`src/rtl/alu_ctrl_mdu_seq.sv`:
```
// EX-stage ALU control decode plus mult/div sequencer with front-end stall.
// Optional: define ALU_SHIFT_EN to decode SLL/SRL/SRA.
module alu_ctrl_mdu_seq #(
  parameter int SEL_W      = 4,
  parameter int MUL_CYCLES = 4,
  parameter int DIV_CYCLES = 32,
  parameter int CNT_W      = 6
) (
  input  logic             clk,
  input  logic             reset,
  input  logic             valid_in,
  input  logic [1:0]       ALUop,
  input  logic [5:0]       function_bit,
  output logic [SEL_W-1:0] select,
  output logic             sel_valid,
  output logic             illegal,
  output logic             stall,
  output logic             mdu_start,
  output logic [1:0]       mdu_op,
  output logic             hilo_we
);

  localparam logic [1:0] S_IDLE = 2'd0;
  localparam logic [1:0] S_BUSY = 2'd1;
  localparam logic [1:0] S_DONE = 2'd2;

  localparam logic [SEL_W-1:0] SEL_AND  = SEL_W'(4'b0000);
  localparam logic [SEL_W-1:0] SEL_OR   = SEL_W'(4'b0001);
  localparam logic [SEL_W-1:0] SEL_ADD  = SEL_W'(4'b0010);
  localparam logic [SEL_W-1:0] SEL_XOR  = SEL_W'(4'b0011);
  localparam logic [SEL_W-1:0] SEL_SUB  = SEL_W'(4'b0110);
  localparam logic [SEL_W-1:0] SEL_SLT  = SEL_W'(4'b0111);
  localparam logic [SEL_W-1:0] SEL_SLTU = SEL_W'(4'b1000);
`ifdef ALU_SHIFT_EN
  localparam logic [SEL_W-1:0] SEL_SLL  = SEL_W'(4'b1001);
  localparam logic [SEL_W-1:0] SEL_SRL  = SEL_W'(4'b1010);
  localparam logic [SEL_W-1:0] SEL_SRA  = SEL_W'(4'b1011);
`endif
  localparam logic [SEL_W-1:0] SEL_NOR  = SEL_W'(4'b1100);

  logic [1:0]       state;
  logic [CNT_W-1:0] cnt;
  logic             start_q;
  logic [1:0]       op_q;

  logic [SEL_W-1:0] dec_sel;
  logic             dec_ill;
  logic             dec_mdu;
  logic [1:0]       dec_op;
  logic             accept;
  logic             start_now;
  logic             restart;
  logic [CNT_W-1:0] ld_full;
  logic [CNT_W-1:0] ld_short;

  always_comb begin
    dec_sel = SEL_ADD;
    dec_ill = 1'b0;
    dec_mdu = 1'b0;
    unique case (ALUop)
      2'b00: dec_sel = SEL_ADD;
      2'b01: dec_sel = SEL_SUB;
      2'b11: dec_ill = 1'b1;
      default: begin
        unique case (function_bit)
          6'b100000, 6'b100001: dec_sel = SEL_ADD;
          6'b100010, 6'b100011: dec_sel = SEL_SUB;
          6'b100100: dec_sel = SEL_AND;
          6'b100101: dec_sel = SEL_OR;
          6'b100110: dec_sel = SEL_XOR;
          6'b100111: dec_sel = SEL_NOR;
          6'b101010: dec_sel = SEL_SLT;
          6'b101011: dec_sel = SEL_SLTU;
`ifdef ALU_SHIFT_EN
          6'b000000: dec_sel = SEL_SLL;
          6'b000010: dec_sel = SEL_SRL;
          6'b000011: dec_sel = SEL_SRA;
`endif
          6'b010000, 6'b010010: dec_sel = SEL_ADD;
          6'b011000, 6'b011001,
          6'b011010, 6'b011011: dec_mdu = 1'b1;
          default: dec_ill = 1'b1;
        endcase
      end
    endcase
  end

  assign dec_op    = function_bit[1:0];
  assign stall     = (state == S_BUSY);
  assign accept    = valid_in && !stall;
  assign start_now = accept && dec_mdu;
  assign restart   = (state == S_DONE) && start_now;

  // A restart from DONE already spends its start cycle in DONE.
  assign ld_full  = dec_op[1] ? CNT_W'(DIV_CYCLES - 1)
                              : CNT_W'(MUL_CYCLES - 1);
  assign ld_short = dec_op[1] ? CNT_W'(DIV_CYCLES - 2)
                              : CNT_W'(MUL_CYCLES - 2);

  assign mdu_start = !reset && (start_q || restart);
  assign mdu_op    = restart ? dec_op : op_q;
  assign hilo_we   = !reset && (state == S_DONE);

  always_ff @(posedge clk) begin
    if (reset) begin
      state     <= S_IDLE;
      cnt       <= '0;
      start_q   <= 1'b0;
      op_q      <= 2'b00;
      select    <= '0;
      sel_valid <= 1'b0;
      illegal   <= 1'b0;
    end else begin
      sel_valid <= accept;
      start_q   <= 1'b0;
      if (accept) begin
        select  <= dec_sel;
        illegal <= dec_ill;
      end
      unique case (state)
        S_IDLE: begin
          if (start_now) begin
            state   <= S_BUSY;
            cnt     <= ld_full;
            op_q    <= dec_op;
            start_q <= 1'b1;
          end
        end
        S_BUSY: begin
          if (cnt == '0) state <= S_DONE;
          else cnt <= cnt - CNT_W'(1);
        end
        S_DONE: begin
          if (start_now) begin
            state <= S_BUSY;
            cnt   <= ld_short;
            op_q  <= dec_op;
          end else begin
            state <= S_IDLE;
          end
        end
        default: state <= S_IDLE;
      endcase
    end
  end

endmodule
```
`config.mk`:
```
export PLATFORM = asap7
export DESIGN_NAME = alu_ctrl_mdu_seq
export DESIGN_NICKNAME = d
export VERILOG_FILES = /design/src/rtl/alu_ctrl_mdu_seq.sv
export SDC_FILE = /design/constraint.sdc
export NUM_CORES = 1
export LEC_CHECK = 0
export ABC_AREA = 1
export BUFFER_PORTS_ARGS = -buffer_cell BUFx4_ASAP7_75t_R
export CAP_MARGIN = 10
export CORE_UTILIZATION = 61
export CORNER = BC
export CTS_CLUSTER_SIZE = 40
export DETAILED_ROUTE_END_ITERATION = 8
export PLACE_DENSITY_LB_ADDON = 0.12
export SLEW_MARGIN = 20
export SYNTH_ARGS = -nofsm -noshare
export SYNTH_HDL_FRONTEND = slang
export SYNTH_SLANG_ARGS = --single-unit
```
`constraint.sdc`:
```
# times in ps, capacitances in fF
create_clock -name clk -period 604 [get_ports clk]
set_input_delay 60.4 -clock clk [delete_from_list [all_inputs] [get_ports clk]]
set_output_delay 60.4 -clock clk [all_outputs]
set_load 2 [all_outputs]
```
## Word level (Yosys, flattened, before mapping)

Cells that the tools add are included.

| cells by class | value |
|---|---|
| add/subtract/negate cells | 1 |
| $mul | 0 |
| div/mod/pow operators | 0 |
| order comparisons | 0 |
| equality and inequality tests | 24 |
| shifts and indexed selects | 0 |
| mux-type cells | 18 |
| bitwise logic cells | 1 |
| reduce and logical (&&, ||, !) cells | 23 |

Operator list:

| operator | count |
|---|---|
| equality test 6 bit, second input constant | 10 |
| equality test 6 x 5 -> 1 bit, second input constant | 6 |
| case mux 4 bit (7 select lines) | 1 |
| two-way mux 6 bit | 3 |
| case mux 6 bit (3 select lines) | 1 |
| OR reduction 16 bit | 1 |
| two-way mux 5 bit | 2 |
| OR reduction 2 bit | 5 |
| case mux 4 bit (2 select lines) | 1 |
| zero test 6 bit | 1 |
| two-way mux 2 bit | 3 |
| != test 2 bit, second input constant | 3 |
| case mux 2 bit (3 select lines) | 1 |
| subtractor 6 x 1 -> 6 bit, second input constant | 1 |
| logical AND 1 bit | 5 |
| two-way mux 1 bit | 5 |
| equality test 2 x 1 -> 1 bit, second input constant | 2 |
| equality test 2 bit, second input constant | 2 |
| zero test 2 bit | 2 |
| AND reduction 2 bit | 2 |
| AND reduction 4 bit | 1 |
| OR reduction 4 bit | 1 |
| nonzero test 3 bit | 1 |
| OR reduction 3 bit | 1 |
| 5 further kinds | 6 |

| word-level totals | value |
|---|---|
| register bits after elaboration | 17 |
| bits in latches | 0 |
| memory bits (writable) | 0 |
| bits in read-only memories | 0 |
| input bits | 11 |
| output and inout bits | 11 |
| logic and storage cells | 74 |
| memories kept | 0 |

## Depth between registers and ports, before layout

Gate-level depths: netlist of run 1.

| logic depth | value |
|---|---|
| depth in word-level cells | 8 |
| mapped depth | 8 |
| gate-level depth less buffers | 8 |

## Worst setup path before layout of run 1

OpenSTA, ideal clock, no wires.

| timing path | value |
|---|---|
| path type | reg2out |
| start point | reg state[0] |
| end point | out mdu_op[0] |
| arrival | 180.0 ps |
| data required time | 543.6 ps |
| setup slack | 363.6 ps |
| cell stages (with the launch flop) | 7 |
| path buffers | 0 |
| cell sequence | DFFHQNx1 OAI21x1 NOR2x2 NAND3x2 INVx4 NAND2x1 OAI21x1 |

| on the way | value |
|---|---|
| cells in the longest elaborated chain, start to end | 6 |
| elaborated cells on any way between the ends | 7 |
| classes of those cells | 2 x eq/ne; 1 x mux; 4 x reduce/logical |

RTL lines:

| item | RTL line | text |
|---|---|---|
| start: declaration | 41 | `logic [1:0] state;` |
| start signal: assignment | 106 | `state <= S_IDLE;` |
| start signal: assignment | 123 | `state <= S_BUSY;` |
| start signal: assignment | 130 | `if (cnt == '0) state <= S_DONE;` |
| equality test 2 x 1 -> 1 bit | 89 | `assign stall = (state == S_BUSY);` |
| zero test 1 bit | 90 | `assign accept = valid_in && !stall;` |
| logical AND 1 bit | 90 |  |
| logical AND 1 bit | 91 | `assign start_now = accept && dec_mdu;` |
| logical AND 1 bit * | 92 | `assign restart = (state == S_DONE) && start_now;` |
| two-way mux 2 bit * | 101 | `assign mdu_op = restart ? dec_op : op_q;` |
| end: declaration | 19 | `output logic [1:0] mdu_op,` |

Every way passes the cells marked *; elsewhere a longest branch is shown, timed or not.

## Final worst setup path of run 1

| timing path | value |
|---|---|
| start point | reg state[0] |
| end point | out mdu_start |

| on the way | value |
|---|---|
| cells in the longest elaborated chain, start to end | 7 |
| elaborated cells on any way between the ends | 8 |
| classes of those cells | 2 x eq/ne; 6 x reduce/logical |

RTL lines:

| item | RTL line | text |
|---|---|---|
| equality test 2 x 1 -> 1 bit | 89 |  |
| zero test 1 bit | 90 |  |
| logical AND 1 bit | 90 |  |
| logical AND 1 bit | 91 |  |
| logical AND 1 bit * | 92 |  |
| logical OR 1 bit * | 100 | `assign mdu_start = !reset && (start_q \|\| restart);` |
| logical AND 1 bit * | 100 |  |
| end: declaration | 18 | `output logic mdu_start,` |

Marks and branches as above.

==> metrics.cfg, run 1 <==
[global_routing]
grt_pass1_vias=1255
grt_start_max_net_pins=16
grt_pass1_wl_um=530
grt-ovfl-total=0
grt_usage_pct=7.79

[cts]
cts_resized=0
h-tree-depth=1
postCtsHoldBufs=0
cts.clk_slew.worst_paths_ps=24
cts_setup_buffers=0
cts_buffer_depth=2
cts-buffers-inserted=3
clk_root_buffer_cell=BUFx2
insertion_delay_ps=34
cts_tree=built
cts_sinks=17

[detailed_routing]
via_count=1267
initialDrtViolationCount=9
first_pass_iters=2
route.detailed.drc=0
vias_per_cell=6.00
route.detailed.wl_per_inst_um=1.37
drt_wl_total_um=289
ant_nets=0

[floorplan]
core_area_um2=27.1
die_area_um2=53.9
die_height_um=7.34
die_w_um=7.34
io_pins=22
num_rows=19
start_util_pct=64.1

[timing]
setup_tns_ps=0
setup_viol_count_final=0
slew_viol_final=0
hold_violations=0
fin_skew_ps=2.50
max_slew_margin_pct=77.7
fin_crit_ps=312
finalCritPeriodShare_pct=51.6
setup_ws_ps=292
fmax_mhz=3210
worst_pin_slew_ps=71.4
rsz0062_at_grt=no

[layout]
area_growth_syn_to_layout_pct=20.5
n_fill_cell=145
fin_nets=185
multiInputGateArea_um2=10.8
layout-drive-gt1-share_pct=26.0
fin_cells=211
antenna_cells=0
seq_area_um2=4.96
final_area_um2=21.0

[place]
place_area_um2=20.5
pre_cts_ws_ps=332
port_buffers=21
dp_cells=207
gp_congestion=0.503
dp.final_hpwl_um=246

[worst_hold_path]
hold_end=state[1]$_SDFFE_PP0P_
holdCritStartpoint=cnt[5]$_SDFFE_PP0P_
hold_class=flip-flop to flip-flop
whs_path_depth=1

[power_and_ir_drop]
ir_worst_vdd_v=0.00299
power.density_nw_per_um2=4410
p_leak_nw=12.9

[critical_path]
cp.depth=7
cp.required_ps=544
crit_path_top_delay_cell=DFFHQNx1
reg2reg_slack_ps=392
path_class=flip-flop to output pin
start_kind=flip-flop
timing.rr.end=cnt[4]$_SDFFE_PP0P_
rr_startpoint=state[0]$_SDFFE_PP0P_
path_cells=OAI21x1, NOR2x2, NAND3x2, INVx4, NAND2x1, AOI21x1, BUFx4
crit_family=simple AND/OR/NAND/NOR gates
worst-path-buf-inv=2
cp-end-kind=output pin
arrival_ps=251
worstRegToRegCells=7
crit_path_max_incr_delay_ps=57
crit_fanout=9

[logic_synthesis]
synth_commonest_cells=INVx1 (27), NAND2x1 (21), DFFHQNx1 (17)
synth-seq-cells=17
synth_warnings=1
yosysMostFrequentCell=INVx1
syn_area_um2=17.4
yosysSeqAreaShare_pct=28.5
synth_area_leader_cell=DFFHQNx1
synth_fa_ha_area_share_pct=0
synth-simple-area-share_pct=35.7
synthArstFlopShare_pct=0
synth_area_leaders=DFFHQNx1 (28%), NAND2x1 (11%), AOI21x1 (8.7%), NAND3x1 (8.3%), INVx1 (6.8%)
syn_inst=150
synthXorXnorAreaFrac_pct=0.922
synth_compound_area_share_pct=25.6
ys.flop_type=DFFHQNx1
synth_top_area_share_pct=28.5
synth_comb_area_leader=simple AND/OR/NAND/NOR gates
syn_nets=161
yosysUniqueCellTypes=22
syn_avg_cell_area_um2=0.116

[run_status]
status=finished, final reports clean

[flow_run]
drv_cap=0

## per-layer routing
metal  GRT usage [%]  wire [um]  up-vias
M1                 -          -      525
M2              17.3        111      668
M3              15.4        137       65
M4              3.78         33        9
M5              1.48          6        0
M6                 0          0        0
M7                 0          0        -
## sequential cells by signal, summed over array words and instances, names as in the netlist
| register | flops |
|---|---|
| state | 2 |
| sel_valid | 1 |
| illegal | 1 |
| start_q | 1 |
| cnt | 6 |
| op_q | 2 |
| select | 4 |
## worst max path at each step
stage,slack [ps],to,startpoint
floorplan,364,mdu_op[0],state[0]$_SDFFE_PP0P_
global placement,335,mdu_start,function_bit[2]
detailed placement,332,mdu_start,function_bit[2]
CTS,293,mdu_start,state[0]$_SDFFE_PP0P_
global route,282,mdu_start,state[0]$_SDFFE_PP0P_
finish,292,mdu_start,state[0]$_SDFFE_PP0P_
## placed cells by master (no fill, tap or decap), types with 2 or more instances in the layout
cell type	count
AND2x2	3
INVx3	2
OR4x1	2
NAND3x1	9
OAI21x1	10
BUFx2	3
AND3x1	3
NAND2x1	21
NOR2x2	3
BUFx4	21
INVx1	27
NOR2x1	11
DFFHQNx1	17
AO21x1	12
AND4x1	2
OA21x2	7
AOI21x1	13
## cell type report
class                   count  share of cell area, %
well taps                  38                   5.29
repair buffers             21                   10.2
clock buffers               4                   2.16
flip-flops and latches     17                   23.7
inverters                  31                   7.03
multi-input cells         100                   51.6
## per-stage QoR
| stage | hold WS (ps) | total power, mW | utilization [%] |
|---|---|---|---|
| final | 44.4 | 0.0924 | 77.2 |
| after global routing | 46.0 | 0.0951 | 77.2 |
| after CTS | 44.5 | 0.0926 | 77.2 |
| after detailed placement | 44.0 | 0.0617 | 75.5 |
| after global placement | 44.3 | 0.0615 | 75.5 |
| after floorplan | 42.8 | 0.0563 | - |
## where the power goes
group / internal (mW) / total [mW] / switching (mW)
combinational: 0.00683 / 0.0164 / 0.00953
clock: 0.0179 / 0.0324 / 0.0145
sequential: 0.0431 / 0.0436 / 0.000513
## logic make-up (layout without fill, tap and decap cells)
kind of cell	Yosys count	in the layout
buf+inv	33	56
flops	17	17
simple gates	57	57
compound gates	42	42
xor+xnor	1	1
(Power assumes the default switching activity.)
==> inputs of run 2 (changes only) <==
--- a/config.mk
+++ b/config.mk
@@ -8,7 +8,7 @@
 export ABC_AREA = 1
 export BUFFER_PORTS_ARGS = -buffer_cell BUFx4_ASAP7_75t_R
 export CAP_MARGIN = 10
-export CORE_UTILIZATION = 61
+export CORE_UTILIZATION = 56
 export CORNER = BC
 export CTS_CLUSTER_SIZE = 40
 export DETAILED_ROUTE_END_ITERATION = 8
==> constraint.sdc (replaced) <==
# times in ps, capacitances in fF
create_clock -name clk -period 290 [get_ports clk]
set_input_delay 29 -clock clk [delete_from_list [all_inputs] [get_ports clk]]
set_output_delay 29 -clock clk [all_outputs]
set_load 2 [all_outputs]
==> run 2 against run 1 <==
  * Combinational power increased by 110%
  * Clock skew decreased by 0.16 ps
  * Core utilization is 7.1 points lower
  * First-iteration DRC count increased to 3.6 times the previous value
  * Sequential power is 110% higher
  * Final area fell by 0.49%
  * Power rose by 86%
  * Worst hold slack worse by 30 ps
  * Routed wire length shrank 0.35%
  * Clock-buffer cell count is the same
  * Largest cell class unchanged
  * Highest routed layer unchanged
==> metrics.cfg, run 2 (same netlist as run 1, synthesis figures left out) <==
[run_status]
status=finished, final reports clean

[cts]
postCtsHoldBufs=0  ; unchanged
cts.clk_slew.worst_paths_ps=22  ; -2 ps
cts_tree=built
cts_resized=0  ; unchanged
insertion_delay_ps=33  ; about the same
cts-buffers-inserted=3  ; unchanged
h-tree-depth=1  ; unchanged
cts_setup_buffers=0  ; unchanged
cts_buffer_depth=2  ; unchanged
cts_sinks=17  ; unchanged
clk_root_buffer_cell=BUFx2

[critical_path]
arrival_ps=248  ; -3 ps
endpoint=mdu_op[0]
cp-end-kind=output pin
cp.required_ps=261  ; -283 ps
worstRegToRegCells=8  ; +1
start_kind=flip-flop
reg2reg_slack_ps=85  ; -307 ps
path_common_cell=OAI21x1
cp.depth=8  ; +1
crit_path_max_incr_delay_ps=51  ; -6 ps
rr_startpoint=state[1]$_SDFFE_PP0P_
path_class=flip-flop to output pin
crit_fanout=9  ; unchanged
worst-path-buf-inv=3  ; +1
crit_family=simple AND/OR/NAND/NOR gates
crit_start=state[1]$_SDFFE_PP0P_
crit_path_top_delay_cell=DFFHQNx1
path_cells=INVx3, OAI21x1, NOR2x2, NAND3x2, INVx4, NAND2x1, OAI21x1, BUFx4
timing.rr.end=cnt[4]$_SDFFE_PP0P_

[global_routing]
grt-ovfl-total=0  ; unchanged
grt_pass1_vias=1191  ; -5.1%
grt_pass1_wl_um=499  ; -5.8%
grt_usage_pct=6.56  ; -1.2 points
grt_start_max_net_pins=16  ; unchanged

[timing]
fin_crit_ps=277
finalCritPeriodShare_pct=95.6
hold_violations=0  ; unchanged
setup_tns_ps=0  ; unchanged
max_slew_margin_pct=78.3  ; +0.61 points
fmax_mhz=3610
slew_viol_final=0  ; unchanged
rsz0062_at_grt=no
setup_viol_count_final=0  ; unchanged
fin_skew_ps=2.34  ; -0.156 ps
worst_pin_slew_ps=69.4  ; -1.96 ps

[detailed_routing]
initialDrtViolationCount=32  ; +23
vias_per_cell=5.96  ; -0.70%
route.detailed.drc=0  ; unchanged
first_pass_iters=2  ; unchanged
route.detailed.wl_per_inst_um=1.35  ; -1.3%
drt_wl_total_um=288  ; -0.35%
via_count=1270  ; +0.24%
ant_nets=0  ; unchanged

[place]
place_area_um2=20.6  ; +0.28%
dp_cells=209  ; +0.97%
dp.final_hpwl_um=239  ; -2.7%
port_buffers=21  ; unchanged
gp_congestion=0.488  ; -3.1%

[floorplan]
num_rows=20  ; +1
io_pins=22  ; unchanged
die_w_um=7.57  ; +3.2%
core_area_um2=29.7  ; +9.6%
die_area_um2=57.4  ; +6.5%
die_height_um=7.57  ; +3.2%
start_util_pct=58.5  ; -5.6 points

[layout]
largest_register_ffs=6  ; unchanged
area_growth_syn_to_layout_pct=19.9
layout-drive-gt1-share_pct=26.0  ; unchanged
finalCoreUtilization_pct=70.1  ; -7.1 points
fin_cells=213  ; +0.95%
mostFrequentLayoutCells=INVx1 (27), NAND2x1 (21), BUFx4 (21)
antenna_cells=0  ; unchanged
final_area_um2=20.8  ; -0.49%
top_register=cnt
layout_commonest_cell=INVx1
fin_nets=185  ; unchanged
reg.largest.list=cnt: 6 flops, select: 4 flops

[power_and_ir_drop]
ir_worst_vdd_v=0.00537  ; +80%
power.density_nw_per_um2=8250  ; +87%
total_power_uw=172  ; +86%
p_leak_nw=12.7  ; -1.4%

[worst_hold_path]
hold_class=input port to flip-flop

[flow_run]
drv_cap=0  ; unchanged

[run 2: cell count changes in the layout (fill, tap and decap cells not counted)]
cell / before / now
BUFx12: 1 / 0
BUFx2: 3 / 4
[run 2: worst reg2reg max path: cells and delay by family, from the launching register on]
| family | cells | stage delay [ps] |
|---|---|---|
| AOI/OAI and AO/OA | 1 | 35 |
| buffers and inverters | 2 | 25 |
| DFF | 1 | 51 |
| and+or+nand+nor | 5 | 89 |
[run 2: per-stage QoR]
step | setup slack (ps) | hold slack (ps)
floorplan | 81.0 | 33.8
global placement | 56.5 | 44.7
global route | 2.78 | 14.7
detailed placement | 53.1 | 44.6
finish | 12.7 | 14.5
CTS | 13.5 | 14.5
[run 2: layout make-up]
class,count,area [um^2]
repair buffers,21,2.14
well taps,40,1.17
flip-flops and latches,17,4.96
multi-input cells,100,10.8
inverters,31,1.47
clock buffers,4,0.292
fillers,172,8.89
[run 2: worst min-delay path by stage]
| stage | slack [ps] | startpoint | end | cells past startpoint |
|---|---|---|---|---|
| floorplan | 34 | reset | op_q[0]$_SDFFE_PP0P_ | 2 |
| global placement | 45 | cnt[5]$_SDFFE_PP0P_ | state[1]$_SDFFE_PP0P_ | 1 |
| detailed placement | 45 | cnt[5]$_SDFFE_PP0P_ | state[1]$_SDFFE_PP0P_ | 1 |
| CTS | 14 | reset | illegal$_SDFFE_PP0P_ | 2 |
| global route | 15 | reset | cnt[0]$_SDFFE_PP0P_ | 2 |
| finish | 15 | reset | illegal$_SDFFE_PP0P_ | 2 |
[run 2: layer usage]
layer / GRT usage (%) / vias to the layer above / wire, um
M1: - / 525 / -
M2: 15.9 / 677 / 124
M3: 12.1 / 57 / 129
M4: 2.42 / 11 / 27
M5: 1.75 / 0 / 7
M6: 0 / 0 / 0
M7: 0 / - / 0
[run 2: report_power, final]
part           total (mW)  switching [mW]  leakage, nW  internal (mW)
combinational      0.0339          0.0197         9.77         0.0142
sequential         0.0908         0.00107         2.78         0.0897
clock              0.0472          0.0288        0.174         0.0185
==> inputs of run 3 (changes only) <==
--- a/config.mk
+++ b/config.mk
@@ -8,6 +8,7 @@
 export ABC_AREA = 1
 export BUFFER_PORTS_ARGS = -buffer_cell BUFx4_ASAP7_75t_R
 export CAP_MARGIN = 10
+export CORE_ASPECT_RATIO = 0.7
 export CORE_UTILIZATION = 56
 export CORNER = BC
 export CTS_CLUSTER_SIZE = 40
==> run 3 against run 2 <==
  * Final area decreased by 1.1%
  * Power shrank 0.62%
  * Core utilization increased by 2.3 points
  * Clock power fell by 3%
  * Sequential share of layout area increased by 0.27 points
  * Non-clock buffer count is the same
  * Critical path type unchanged
  * Largest power group unchanged
  * Combinational power is essentially flat
  * Global-route usage grew 0.48 points
  * Die area rose by 0.62%
==> metrics.cfg, run 3 (same netlist as run 1, synthesis figures left out) <==
[layout]
largest_register_ffs=6  ; unchanged
reg.largest.list=cnt: 6 flops, select: 4 flops
layout-drive-gt1-share_pct=26.0  ; unchanged
mostFrequentLayoutCells=INVx1 (27), NAND2x1 (21), BUFx4 (21)
area_growth_syn_to_layout_pct=18.5
n_fill_cell=161  ; -6.4%
antenna_cells=0  ; unchanged
fin_nets=185  ; unchanged
layout_commonest_cell=INVx1
top_register=cnt

[cts]
postCtsHoldBufs=0  ; unchanged
cts_buffer_depth=2  ; unchanged
cts_setup_buffers=0  ; unchanged
clk_root_buffer_cell=BUFx2
cts_sinks=17  ; unchanged
cts.clk_slew.worst_paths_ps=22  ; about the same
cts_tree=built
cts_resized=0  ; unchanged
cts-buffers-inserted=3  ; unchanged
insertion_delay_ps=33  ; about the same
h-tree-depth=1  ; unchanged

[detailed_routing]
ant_nets=0  ; unchanged
first_pass_iters=2  ; unchanged
vias_per_cell=6.29  ; +5.5%
m2_length_um=129  ; +4.0%
via_count=1290  ; +1.6%
route.detailed.drc=0  ; unchanged
wl_m3_um=133  ; +3.1%
route.detailed.wl_per_inst_um=1.47  ; +9.0%
initialDrtViolationCount=15  ; -53%
drt_wl_total_um=302  ; +4.9%
wl_m4_um=30  ; +11%

[timing]
max_slew_margin_pct=77.7  ; -0.64 points
worst_pin_slew_ps=71.5  ; +2.04 ps
setup_viol_count_final=0  ; unchanged
rsz0062_at_grt=no
setup_tns_ps=0  ; unchanged
hold_violations=0  ; unchanged
fin_crit_ps=279  ; +2.18 ps
whs_ps=14.7  ; +0.173 ps
setup_ws_ps=10.5  ; -2.18 ps
finalCritPeriodShare_pct=96.4  ; +0.75 points
fmax_mhz=3580  ; -0.78%
fin_skew_ps=3.00  ; +0.665 ps
slew_viol_final=0  ; unchanged

[global_routing]
grt_usage_pct=7.05  ; +0.48 points
grt_pass1_wl_um=520  ; +4.2%
grt_start_max_net_pins=16  ; unchanged
grt_pass1_vias=1245  ; +4.5%
grt-ovfl-total=0  ; unchanged

[power_and_ir_drop]
p_leak_nw=12.7  ; unchanged
clkPwrFrac_pct=26.9  ; -0.6 points
internal_power_uw=122  ; about the same
ir_worst_vdd_v=0.00188  ; -65%
seqPwrFrac_pct=53.2  ; +0.4 points
comb_power_share_pct=20.0  ; +0.3 points
power_switching_uw=48.5  ; -2.2%
power.density_nw_per_um2=8290  ; +0.50%
swShare_pct=28.4  ; -0.46 points

[floorplan]
io_pins=22  ; unchanged
core_area_um2=28.5  ; -4.3%
die_height_um=6.66  ; -12%
die_area_um2=57.7  ; +0.62%
num_rows=16  ; -20%
die_w_um=8.66  ; +14%
start_util_pct=61.1  ; +2.6 points

[critical_path]
crit_fanout=9  ; unchanged
crit_path_top_delay_cell=DFFHQNx1
arrival_ps=250  ; +2 ps
start_kind=flip-flop
cp.required_ps=261  ; about the same
cp-end-kind=output pin
path_cells=INVx3, OAI21x1, NOR2x2, NAND3x2, INVx4, NAND2x1, AOI21x1, BUFx4
crit_path_max_incr_delay_ps=51  ; about the same
path_class=flip-flop to output pin

[place]
pre_cts_ws_ps=51.0  ; -2.09 ps
gp_congestion=0.478  ; -2.1%
port_buffers=21  ; unchanged
dp.final_hpwl_um=256  ; +7.2%

[worst_hold_path]
hold_class=input port to flip-flop

[run_status]
status=finished, final reports clean

[flow_run]
drv_cap=0  ; unchanged

## run 3: metrics by stage
stage / std cells / power [mW] / utilization [%] / cell area [um^2]
finish: 205 / 0.171 / 72.4 / 20.6
global route: 205 / 0.176 / 72.4 / 20.6
CTS: 205 / 0.172 / 72.4 / 20.6
floorplan: 150 / 0.117 / - / 17.4
detailed placement: 201 / 0.129 / 71.4 / 20.3
global placement: 201 / 0.128 / 71.4 / 20.3
## run 3: cell type report
| type | instances | area, um^2 | area share, % |
|---|---|---|---|
| Multi-Input combinational cell | 100 | 10.8 | 52.5 |
| Sequential cell | 17 | 4.96 | 24.0 |
| Timing Repair Buffer | 21 | 2.14 | 10.4 |
| Inverter | 31 | 1.47 | 7.14 |
| Tap cell | 32 | 0.933 | 4.53 |
| Clock buffer | 4 | 0.292 | 1.41 |
## run 3: power by group through the flow
stage               Clock [mW]  Combinational, mW  Sequential [mW]
floorplan                    0             0.0231           0.0942
global placement             0             0.0337           0.0943
detailed placement           0             0.0343           0.0943
CTS                     0.0464             0.0343           0.0908
global route            0.0491             0.0355           0.0909
finish                  0.0459             0.0341           0.0908
## run 3: layer usage
metal  track usage (%)  vias up  share of wire [%]
M1                   -      525                  -
M2                16.7      683                 43
M3                12.5       71                 44
M4                3.43       11                9.9
M5                1.83        0                3.0
M6                   0        0                  0
M7                   0        -                  0
## run 3: final timing paths
path                          from                     to  slack, ps  cells past startpoint
max          state[1]$_SDFFE_PP0P_              mdu_start         11                      8
min reg2reg    cnt[5]$_SDFFE_PP0P_  state[1]$_SDFFE_PP0P_         45                      1
max reg2reg  state[1]$_SDFFE_PP0P_    cnt[4]$_SDFFE_PP0P_         81                      8
min                          reset    cnt[5]$_SDFFE_PP0P_         15                      2
## run 3: critical path: cells and delay by family, from the launching register on
family	cells	cell delay (ps)
and+or+nand+nor	3	71
AOI/OAI and AO/OA	2	44
DFF	1	51
buffers and inverters	3	47
